$ cat src/rtl/nine_seg_pkg.sv
// rtl/nine_seg_pkg.sv - shared types and helpers for the nine-segment row scanner
package nine_seg_pkg;

    localparam int NUM_ROWS = 3;
    localparam int NUM_COLS = 3;

    typedef logic [8:0] seg_image_t;
    typedef logic [1:0] row_idx_t;

    // Three segment bits belonging to row r; bit c of the result is column c.
    function automatic logic [NUM_COLS-1:0] seg_row(input seg_image_t img, input row_idx_t r);
        logic [NUM_COLS-1:0] slice;
        case (r)
            2'd0:    slice = img[2:0];
            2'd1:    slice = img[5:3];
            default: slice = img[8:6];
        endcase
        return slice;
    endfunction

endpackage

$ cat src/rtl/nine_seg_scan_timer.sv
// rtl/nine_seg_scan_timer.sv - dwell counter and row pointer for the row scan
module nine_seg_scan_timer
    import nine_seg_pkg::*;
#(
    parameter int DWELL = 1
) (
    input  logic       clk,
    input  logic       reset,
    output logic [1:0] row_idx,
    output logic       load
);

    // A one-cycle dwell still needs a one-bit counter that simply stays at zero.
    localparam int            CW       = (DWELL > 1) ? $clog2(DWELL) : 1;
    localparam logic [CW-1:0] LAST     = CW'(DWELL - 1);
    localparam row_idx_t      LAST_ROW = row_idx_t'(NUM_ROWS - 1);

    logic [CW-1:0] dwell_cnt;
    row_idx_t      ptr;

    assign load    = (dwell_cnt == '0);
    assign row_idx = ptr;

    // Count out each slot, and step to the next row whenever a slot starts.
    always_ff @(posedge clk) begin
        if (reset) begin
            dwell_cnt <= '0;
            ptr       <= '0;
        end else begin
            dwell_cnt <= (dwell_cnt == LAST) ? '0 : dwell_cnt + 1'b1;
            if (load) begin
                ptr <= (ptr == LAST_ROW) ? '0 : ptr + 1'b1;
            end
        end
    end

endmodule

$ cat src/rtl/nine_segment_row_scanner.sv
// rtl/nine_segment_row_scanner.sv - time-multiplexed 3x3 LED matrix driver
module nine_segment_row_scanner
    import nine_seg_pkg::*;
#(
    parameter int DWELL    = 1,
    parameter int NUM_ROWS = 3,
    parameter int NUM_COLS = 3
) (
    input  logic                clk,
    input  logic                reset,
    input  logic [8:0]          segments,
    output logic [NUM_ROWS-1:0] rows,
    output logic [NUM_COLS-1:0] cols
);

    logic [1:0]          row_idx;
    logic                load;
    logic [NUM_COLS-1:0] slice;
    logic [NUM_ROWS-1:0] next_rows;

    nine_seg_scan_timer #(
        .DWELL(DWELL)
    ) u_timer (
        .clk     (clk),
        .reset   (reset),
        .row_idx (row_idx),
        .load    (load)
    );

    // Pick out the current row's segments; a blank row keeps its anode off.
    always_comb begin
        slice     = seg_row(segments, row_idx);
        next_rows = '0;
        if (slice != '0) begin
            next_rows = NUM_ROWS'(1) << row_idx;
        end
    end

    // Pins only change at slot start, so the image cannot tear within a slot.
    always_ff @(posedge clk) begin
        if (reset) begin
            rows <= '0;
            cols <= '1;
        end else if (load) begin
            rows <= next_rows;
            cols <= ~slice;
        end
    end

endmodule

$ cat config.mk
export PLATFORM = ihp-sg13g2
export DESIGN_NAME = nine_segment_row_scanner
export DESIGN_NICKNAME = d
export VERILOG_FILES = /design/src/rtl/nine_seg_pkg.sv /design/src/rtl/nine_seg_scan_timer.sv /design/src/rtl/nine_segment_row_scanner.sv
export SDC_FILE = /design/constraint.sdc
export NUM_CORES = 1
export LEC_CHECK = 0
export ABC_AREA = 0
export BUFFER_PORTS_ARGS = -buffer_cell sg13g2_buf_1
export CORE_AREA = 20 20 83 86
export CTS_BUF_LIST = sg13g2_buf_4 sg13g2_buf_8
export DETAILED_ROUTE_END_ITERATION = 7
export DIE_AREA = 0 0 103 106
export PLACE_DENSITY = 0.51
export RECOVER_POWER = 25
export SYNTH_ARGS = -nofsm -noshare
export SYNTH_HDL_FRONTEND = slang
export SYNTH_SLANG_ARGS = --single-unit
$ cat constraint.sdc
create_clock -name clk -period 1.6 [get_ports clk]
set_clock_uncertainty 0.1 [all_clocks]
set_input_delay 0 -clock clk [delete_from_list [all_inputs] [get_ports clk]]
set_output_delay 0 -clock clk [all_outputs]
set_load 0.005 [all_outputs]
$ cat ihp-sg13g2_excerpts/config.mk
# Excerpt of ihp-sg13g2/config.mk
# The design's config.mk overrides what is set with ?=.
export DONT_USE_CELLS += \
sg13g2_lgcp_1 \
sg13g2_sighold \
sg13g2_slgcp_1 \
sg13g2_dfrbp_2
export IO_PLACER_V ?= Metal2
export IO_PLACER_H ?= Metal3
export MIN_ROUTING_LAYER    ?= Metal2
export MAX_ROUTING_LAYER    ?= Metal5
$ cat ihp-sg13g2_excerpts/tech.lef
# Excerpt of ihp-sg13g2/lef/sg13g2_tech.lef
LAYER Metal2
  TYPE ROUTING ;
  DIRECTION VERTICAL ;
  PITCH 0.48 ;
  WIDTH 0.20 ;
END Metal2
LAYER Metal3
  TYPE ROUTING ;
  DIRECTION HORIZONTAL ;
  PITCH 0.42 ;
  WIDTH 0.20 ;
END Metal3
LAYER Metal4
  TYPE ROUTING ;
  DIRECTION VERTICAL ;
  PITCH 0.48 ;
  WIDTH 0.20 ;
END Metal4
LAYER Metal5
  TYPE ROUTING ;
  DIRECTION HORIZONTAL ;
  PITCH 0.42 ;
  WIDTH 0.20 ;
END Metal5
# Excerpt of ihp-sg13g2/lef/sg13g2_stdcell.lef
SITE CoreSite
  CLASS CORE ;
  SIZE 0.48 BY 3.78 ;
END CoreSite
$ cat ihp-sg13g2_excerpts/setRC.tcl
# Excerpt of ihp-sg13g2/setRC.tcl
# kohm/um and pF/um, for estimates until the routed wires are extracted.
set_layer_rc -layer Metal2 -resistance 2.53519E-03 -capacitance 1.69121E-04
set_layer_rc -layer Metal3 -resistance 1.54329E-03 -capacitance 1.82832E-04
set_layer_rc -layer Metal4 -resistance 6.31424E-04 -capacitance 1.66454E-04
set_layer_rc -layer Metal5 -resistance 6.84051E-04 -capacitance 8.57431E-05
set_wire_rc -signal -resistance 2.07259E-03 -capacitance 1.73072E-04
set_wire_rc -clock -resistance 2.48603E-03 -capacitance 1.44812E-04
$ cat ihp-sg13g2_excerpts/cells.lib
/* An excerpt, not the whole library; the values are those that the flow read. It holds, for a
   selection of cell families, the type with the most instances after synthesis. It also covers part
   of the worst setup path after layout. Some of that path's arcs have their delay table, in full.
   Everything else is left out. */
/* ihp-sg13g2/lib/sg13g2_stdcell_typ_1p20V_25C.lib */
library (sg13g2_stdcell_typ_1p20V_25C) {
  delay_model : table_lookup;
  capacitive_load_unit (1,pf);
  leakage_power_unit : "1pW";
  time_unit : "1ns";
  voltage_unit : "1V";
  input_threshold_pct_fall : 50;
  input_threshold_pct_rise : 50;
  nom_temperature : 25;
  nom_voltage : 1.2;
  output_threshold_pct_fall : 50;
  output_threshold_pct_rise : 50;
  slew_lower_threshold_pct_fall : 20;
  slew_lower_threshold_pct_rise : 20;
  slew_upper_threshold_pct_fall : 80;
  slew_upper_threshold_pct_rise : 80;
  operating_conditions (sg13g2_stdcell_typ_1p20V_25C) {
    process : 1;
    temperature : 25;
    voltage : 1.2;
  }
  lu_table_template (TIMING_DELAY_7x7ds1) {
    variable_1 : input_net_transition;
    variable_2 : total_output_net_capacitance;
  }
  cell (sg13g2_a21oi_2) {
    area : 14.5152;
    pin (Y) {
      direction : "output";
      function : "!((A1*A2)+B1)";
      max_capacitance : 0.6;
      timing () {
        related_pin : "A2";
        timing_sense : negative_unate;
        timing_type : combinational;
        cell_rise (TIMING_DELAY_7x7ds1) {
          index_1 ("0.0186, 0.0966, 0.174, 0.3294, 0.6408, 1.263, 2.5074");
          index_2 ("0.001, 0.0468, 0.078, 0.1296, 0.216, 0.36, 0.6");
          values ( \
            "0.0509954, 0.185723, 0.276053, 0.425305, 0.674506, 1.09062, 1.78287", \
            "0.0785486, 0.218856, 0.309313, 0.458601, 0.708429, 1.12431, 1.81796", \
            "0.0945351, 0.246691, 0.338073, 0.487466, 0.737381, 1.15398, 1.84574", \
            "0.115043, 0.29586, 0.39299, 0.545452, 0.796008, 1.21197, 1.90491", \
            "0.139365, 0.374467, 0.487033, 0.653668, 0.913164, 1.33236, 2.02566", \
            "0.166534, 0.485578, 0.62723, 0.82579, 1.11708, 1.55978, 2.26214", \
            "0.203125, 0.633946, 0.824522, 1.08217, 1.43557, 1.9471, 2.70491" \
          );
        }
      }
    }
    pin (A1) {
      direction : "input";
      capacitance : 0.00581304;
    }
    pin (A2) {
      direction : "input";
      capacitance : 0.00608028;
    }
    pin (B1) {
      direction : "input";
      capacitance : 0.00564011;
    }
  }
  cell (sg13g2_and3_1) {
    area : 12.7008;
    pin (X) {
      direction : "output";
      function : "(A*B*C)";
      max_capacitance : 0.3;
      timing () {
        related_pin : "C";
        timing_sense : positive_unate;
        timing_type : combinational;
        cell_rise (TIMING_DELAY_7x7ds1) {
          index_1 ("0.0186, 0.0966, 0.174, 0.3294, 0.6408, 1.263, 2.5074");
          index_2 ("0.001, 0.0234, 0.039, 0.0648, 0.108, 0.18, 0.3");
          values ( \
            "0.102966, 0.178324, 0.22243, 0.294124, 0.413739, 0.612853, 0.944214", \
            "0.132, 0.208011, 0.252019, 0.323793, 0.443281, 0.642261, 0.973695", \
            "0.152779, 0.230248, 0.274508, 0.346346, 0.466001, 0.665074, 0.997022", \
            "0.18448, 0.264937, 0.309197, 0.381143, 0.500783, 0.699853, 1.03113", \
            "0.230182, 0.31692, 0.361601, 0.433694, 0.553215, 0.752401, 1.08406", \
            "0.288852, 0.39, 0.4359, 0.508476, 0.62829, 0.827051, 1.15799", \
            "0.366046, 0.489932, 0.541633, 0.617824, 0.73948, 0.938305, 1.27002" \
          );
        }
      }
    }
    pin (A) {
      direction : "input";
      capacitance : 0.00253572;
    }
    pin (B) {
      direction : "input";
      capacitance : 0.00251441;
    }
    pin (C) {
      direction : "input";
      capacitance : 0.00252248;
    }
  }
  cell (sg13g2_dfrbpq_1) {
    area : 48.9888;
    cell_leakage_power : 510.516;
    pin (Q) {
      direction : "output";
      function : "IQ";
      max_capacitance : 0.3;
      timing () {
        related_pin : "CLK";
        timing_sense : non_unate;
        timing_type : rising_edge;
        cell_rise (TIMING_DELAY_7x7ds1) {
          index_1 ("0.0186, 0.0966, 0.174, 0.3294, 0.6408, 1.263, 2.5074");
          index_2 ("0.001, 0.0234, 0.039, 0.0648, 0.108, 0.18, 0.3");
          values ( \
            "0.156312, 0.221556, 0.264872, 0.336742, 0.456284, 0.655461, 0.98727", \
            "0.193883, 0.259702, 0.303134, 0.374646, 0.494267, 0.693571, 1.02603", \
            "0.219552, 0.28525, 0.328671, 0.400172, 0.519756, 0.718981, 1.05283", \
            "0.258003, 0.323679, 0.367198, 0.438686, 0.558207, 0.75734, 1.0894", \
            "0.313349, 0.378983, 0.422406, 0.494019, 0.613563, 0.812697, 1.14462", \
            "0.389671, 0.455303, 0.498808, 0.570266, 0.689911, 0.889149, 1.22102", \
            "0.492522, 0.55849, 0.601935, 0.673454, 0.793027, 0.992345, 1.32417" \
          );
        }
      }
    }
    pin (CLK) {
      direction : "input";
      capacitance : 0.00276968;
    }
    pin (D) {
      direction : "input";
      capacitance : 0.00141962;
    }
    pin (RESET_B) {
      direction : "input";
      capacitance : 0.00508666;
    }
    ff (IQ,IQN) {
      clear : "RESET_B'";
      clocked_on : "CLK";
      next_state : "D";
    }
  }
  cell (sg13g2_mux2_1) {
    area : 18.144;
    cell_leakage_power : 246.339;
    pin (X) {
      direction : "output";
      function : "(!S*A0)+(S*A1)";
      max_capacitance : 0.3;
    }
    pin (A0) {
      direction : "input";
      capacitance : 0.00278055;
    }
    pin (A1) {
      direction : "input";
      capacitance : 0.00288461;
    }
    pin (S) {
      direction : "input";
      capacitance : 0.00505031;
    }
  }
  cell (sg13g2_nand2b_1) {
    area : 9.072;
    cell_leakage_power : 128.618;
    pin (Y) {
      direction : "output";
      function : "!(!A_N*B)";
      max_capacitance : 0.3;
    }
    pin (A_N) {
      direction : "input";
      capacitance : 0.00224218;
    }
    pin (B) {
      direction : "input";
      capacitance : 0.00302537;
    }
  }
  cell (sg13g2_o21ai_1) {
    area : 9.072;
    cell_leakage_power : 126.64;
    pin (Y) {
      direction : "output";
      function : "!((A1+A2)*B1)";
      max_capacitance : 0.3;
    }
    pin (A1) {
      direction : "input";
      capacitance : 0.00337155;
    }
    pin (A2) {
      direction : "input";
      capacitance : 0.0033406;
    }
    pin (B1) {
      direction : "input";
      capacitance : 0.00320963;
    }
  }
}
**Word level (Yosys, flattened, before mapping)**

Index checks and enable logic that the tools add are counted.

- Input port bits: 11
- Memories kept: 0
- Output and inout port bits: 6
- ROM bits: 0
- Latch bits: 0
- Flip-flop bits (word level): 9
- Word-level logic and storage cells: 17
- Bits in writable memories: 0

- Shift operators: 1
- Div/mod/pow operators: 0
- $lt $le $gt $ge: 0
- $add $sub $neg: 2
- Muxes and demuxes: 3
- Reduce and logical (&&, ||, !) cells: 3
- $mul: 0
- Bitwise logic cells: 2
- Eq/ne operators: 2

Operator list:

| kind | count |
|---|---|
| 3-bit one-hot mux with 2 select lines | 1 |
| 3-bit two-way mux | 1 |
| 3-bit inverter | 1 |
| 3-bit nonzero test | 1 |
| 1-bit by 2-bit << shifter with 3-bit output, first input constant | 1 |
| 2-bit by 1-bit adder with 2-bit output, second input constant | 1 |
| 2-bit by 1-bit == test with 1-bit output, second input constant | 1 |
| 2-bit == test, second input constant | 1 |
| 2-bit logical NOT | 1 |
| 2-bit two-way mux | 1 |
| 2-bit OR reduction | 1 |
| 1-bit adder, second input constant | 1 |
| 1-bit inverter | 1 |

**Longest topological paths before layout**

- Depth after elaboration: 4
- Mapped depth: 5
- Depth with buffers taken out: 4

**By module**

From an unflattened synthesis, not the netlist that was laid out.

- Cell total of the unflattened synthesis: 50
- Area, all modules: 880.0 µm²

Modules (own cells, without submodules):

| module | sequential area each (µm²) | area an instance (µm²) | instances | cells each |
|---|---|---|---|---|
| nine_segment_row_scanner | 293.9 | 638.7 | 1 | 37 |
| nine_seg_scan_timer | 147.0 | 241.3 | 1 | 13 |

**Least setup slack after synthesis**

No wires, ideal clock.

- Path type: register to register
- Start: reg u_timer.ptr[0], in the netlist u_timer.row_idx[0]
- End: reg rows[0]
- Period minus slack after synthesis: 0.931 ns
- Buffers on the path: 1
- Slack: 0.669 ns
- Library setup time: 0.122 ns
- Cell stages (with the launch flop): 6
- Data arrival time: 0.709 ns
- Required time: 1.378 ns
- Path through: dfrbpq_1 -> buf_16 -> mux2_1 -> a21oi_2 -> and3_1 -> o21ai_1

- Longest elaborated chain between the ends: 4
- Elaborated cells between the ends (all ways): 6
- Those cells by class: eq/ne: 1; shift: 1; mux: 2; reduce/logical: 2

RTL lines:

| item | RTL line | RTL |
|---|---|---|
| from (decl) | nine_seg_scan_timer.sv:19 | `row_idx_t ptr;` |
| from (signal assigned) | nine_seg_scan_timer.sv:32 | `ptr <= (ptr == LAST_ROW) ? '0 : ptr + 1'b1;` |
| 2-bit by 1-bit == test with 1-bit output / 2-bit logical NOT (equally long branches) | nine_seg_pkg.sv:13 | `case (r)` |
| 3-bit one-hot mux with 2 select lines | nine_seg_pkg.sv:13 |  |
| 3-bit nonzero test | nine_segment_row_scanner.sv:34 | `if (slice != '0) begin` |
| 3-bit two-way mux (*) | nine_segment_row_scanner.sv:34 |  |
| to (signal assigned) | nine_segment_row_scanner.sv:45 | `rows <= next_rows;` |
| to (decl) | nine_segment_row_scanner.sv:12 | `output logic [NUM_ROWS-1:0] rows,` |

Every way passes the cells marked *; elsewhere a longest branch is shown, timed or not.
A chain may end at the register's enable or synchronous reset.

**Worst setup path in the final report**

- Start: reg u_timer.ptr[0], in the netlist u_timer.row_idx[0]
- End: reg rows[1]

The elaborated chain is that of the path after synthesis.

**Use of the excerpt's cells after synthesis**

Cells by type:

| library cell | count | total area (µm²) |
|---|---|---|
| dfrbpq_1 | 9 | 440.9 |
| nand2b_1 | 5 | 45.4 |
| mux2_1 | 4 | 72.6 |
| o21ai_1 | 4 | 36.3 |
| a21oi_2 | 3 | 43.5 |
| and3_1 | 1 | 12.7 |
| types not in the excerpt (13) | 25 | 241.3 |
| total | 51 | 892.7 |

**Cell delays on the worst setup path of the routed design**

Extracted parasitics: loads include the wires, and delays are computed at the effective capacitance, not at the whole load.

- Path type: register to register
- Clock arrival at the launching flip-flop: 0.1709 ns

Arc by arc:

| library cell | arc | edge in and out | wire delay to the input (ns) | slew at the input (ns) | fanout | load capacitance (pF) | arc delay (ns) | output arrival (ns) |
|---|---|---|---|---|---|---|---|---|
| dfrbpq_1 | CLK->Q | rise->rise | 0.0000 | 0.0441 | 2 | 0.0083 | 0.1898 | 0.3607 |
| buf_1 | A->X | rise->rise | 0.0000 | 0.0435 | 8 | 0.0377 | 0.1656 | 0.5263 |
| mux2_1 | S->X | rise->fall | 0.0007 | 0.1588 | 1 | 0.0063 | 0.2047 | 0.7317 |
| a21oi_2 | A2->Y | fall->rise | 0.0000 | 0.0430 | 2 | 0.0104 | 0.0876 | 0.8193 |
| and3_1 | C->X | rise->rise | 0.0001 | 0.0681 | 2 | 0.0085 | 0.1466 | 0.9660 |
| o21ai_1 | A2->Y | rise->fall | 0.0001 | 0.0516 | 1 | 0.0023 | 0.0548 | 1.0209 |

- Data arrival time: 1.0209 ns
- Required time: 1.5500 ns
- Slack: 0.5290 ns

==> impl_results.md <==
- Clock sink count: 9
- CTS buffer count: 3
- Metal3 wire len: 792 um
- Status: completed
- Setup_tns: 0 ps
- Count of cell types in the netlist: 19
- Area share of and/or/nand/nor cells after synthesis: 21.5%
- HP Start: segments[8]
- Starting DRT DRC Count: 25
- Fin crit share: 66.9%
- Pins over their fanout limit: 0
- Worst R2R Path Depth: 5
- Skew-Pair Late Insertion Delay: 170 ps
- CP max FO: 8
- Worst Tran Pin Value: 159 ps
- Syn Std Cell Area: 893 sq um
- Unrepaired setup endpoints after global routing: no
- Root buffer cell: buf_4
- Multi-input logic area: 372 sq um
- Cells after Synth: 51
- Register area: 441 sq um
- Worst vdd ir: 0.00176 V
- Post-synth top cells: dfrbpq_1, nand2b_1, mux2_1, nand2_1, o21ai_1
- Critical Path RT: 1550 ps
- Post-DRT Antenna Nets: 0
- Post-cts resize count: 0
- Port bufs: 16
- Post-synth top flop: dfrbpq_1
- Fillers: 280
- Vias in the first global route: 445
- Worst min path class: in -> reg
- Congestion Overflow GR: 0
- Die Width: 103 um
- Startpoint Class: register
- R2R Path Start: u_timer.row_idx[0]
- Tap cell count: 0
- Area Overhead vs Synth: 22.4%
- Share of layout cells above drive strength 1: 7.50%
- Drt pass-1 iters: 2
- CTS tree: built
- Max Clock Freq: 934 MHz
- Drt total wl: 1.61 mm
- Top-count cell post-synth: dfrbpq_1
- Final net count: 92
- Xor and xnor area share after synthesis: 0%
- Routability cong.: 0.518
- Routed wl Metal4: 35 um
- WS Path Type: reg -> reg
- #FFs+latches synth: 9
- CTS Hold Bufs: 1
- Fin. Hold Viols: 0
- Max-Cap Viols: 0
- Critical path endpoint category: register
- Worst setup path start: u_timer.row_idx[0]
- Max-slew violations: 0
- Vias/cell: 5.13
- CORE AREA: 3770 sq um
- Global-route wire length before repair: 2.69 mm
- CTS HTree Levels: 1
- Via count: 410
- Fin crit period: 1070 ps
- Main combinational cell family by area after synthesis: simple AND/OR/NAND/NOR gates
- Cell Rows: 16
- Initial antenna violation count: 0
- Relative slew slack: 93.7%
- Ant diodes: 0
- Routed len/inst: 20.1 um
- # Post-CTS Setup Buffers: 0
- Drt drc: 0
- Total GRT Usage: 2.37%
- Metal2 wire length: 781 um
- Seq/Total Area, Yosys: 49.4%
- Top layer used by detailed routing: Metal4
- Pwr/cell area: 454 nW/um^2
- Clock tree buffer depth: 2
- Die Y: 106 um
- Main area contributors after synthesis: dfrbpq_1, mux2_1, buf_16, nand2b_1, a21oi_2
- Setup-failing EPs final: 0
- Pleak: 167 nW
- Clock-pin slew on the worst setup and hold paths: 40 ps
- Hold depth: 5
- Yosys top cell area share: 49.4%
- Starting Density: 23.7%
- Post-synthesis mux area share: 8.13%
- Post-synthesis compound-gate area fraction: 12.0%
- Final Worst Setup Slack: 529 ps
- Fin Hold WS: 53.6 ps
- Mean Syn Cell Area: 17.5 sq um
- Largest net degree at the start of global routing: 9
- Cell taking the most area after synthesis: dfrbpq_1
- Syn. warnings: 1
- Setup WS pre-CTS: 533 ps
- Die ar.: 10900 sq um
- Worst EP arrival: 1020 ps
- I/O pin total: 17
[cell type report]
type                       count  share of cell area, %
tie                           10                   6.64
timing repair buffer          19                   13.5
multi-input combinational     36                   34.1
clock inverter                 1                  0.498
sequential                     9                   40.4
clock buffer                   3                   3.99
inverter                       2                  0.997
[critical path: stages, from the launching register on]
cell and delay [ps]:
dfrbpq_1 190, buf_1 170, mux2_1 200, a21oi_2 90, and3_1 150, o21ai_1 50
[per-stage QoR]
step	utilization, %	total power, mW	instance area, sq um	std cells
after detailed placement	27.2	0.371	1030	75
after global routing	28.9	0.520	1090	80
after CTS	28.9	0.503	1090	80
final	28.9	0.496	1090	80
after global placement	27.2	0.371	1030	75
after floorplan	-	0.360	951	59
[path summary, 6_finish.rpt]
kind | endpoint | slack, ps
setup / recovery | rows[1] | 530
hold / removal | rows[2] | 50
setup reg to reg | rows[1] | 530
hold reg to reg | rows[0] | 190
[cells by family (layout without fill, tap and decap cells)]
group                  after synthesis  in the layout
AO/OA/AOI/OAI                       10             10
buffers and inverters                4             25
flip-flops                           9              9
multiplexers                         4              4
other                                2             10
AND/OR/NAND/NOR                     22             22
[cell usage in the layout, fill, tap and decap left out, drive strengths merged]
cell type    synthesis  final
a21oi                6      6
nor4                 1      1
dlygate4sd3          0      1
buf                  2     21
tielo                1      1
mux2                 4      4
and2                 3      3
inv                  2      3
and3                 1      1
nor2                 3      3
nor3                 3      3
nand3                1      1
o21ai                4      4
dfrbpq               9      9
nand2b               5      5
tiehi                1      9
nand2                4      4
or2                  1      1
[routing by layer]
layer	up-vias	GRT usage [%]
Metal1	227	-
Metal2	176	5.75
Metal3	7	3.98
Metal4	0	0
Metal5	-	0
[power breakdown]
part | switching (mW) | total (mW) | internal, mW
Clock | 0.0561 | 0.127 | 0.0707
Sequential | 0.00523 | 0.317 | 0.312
Combinational | 0.0251 | 0.0518 | 0.0267
Total | 0.0865 | 0.496 | 0.409
[state kept, by name, indices dropped and copies added (netlist names)]
name,flops
cols,3
rows,3
u_timer.row_idx,2
u_timer.dwell_cnt,1
(Power assumes the default switching activity.)
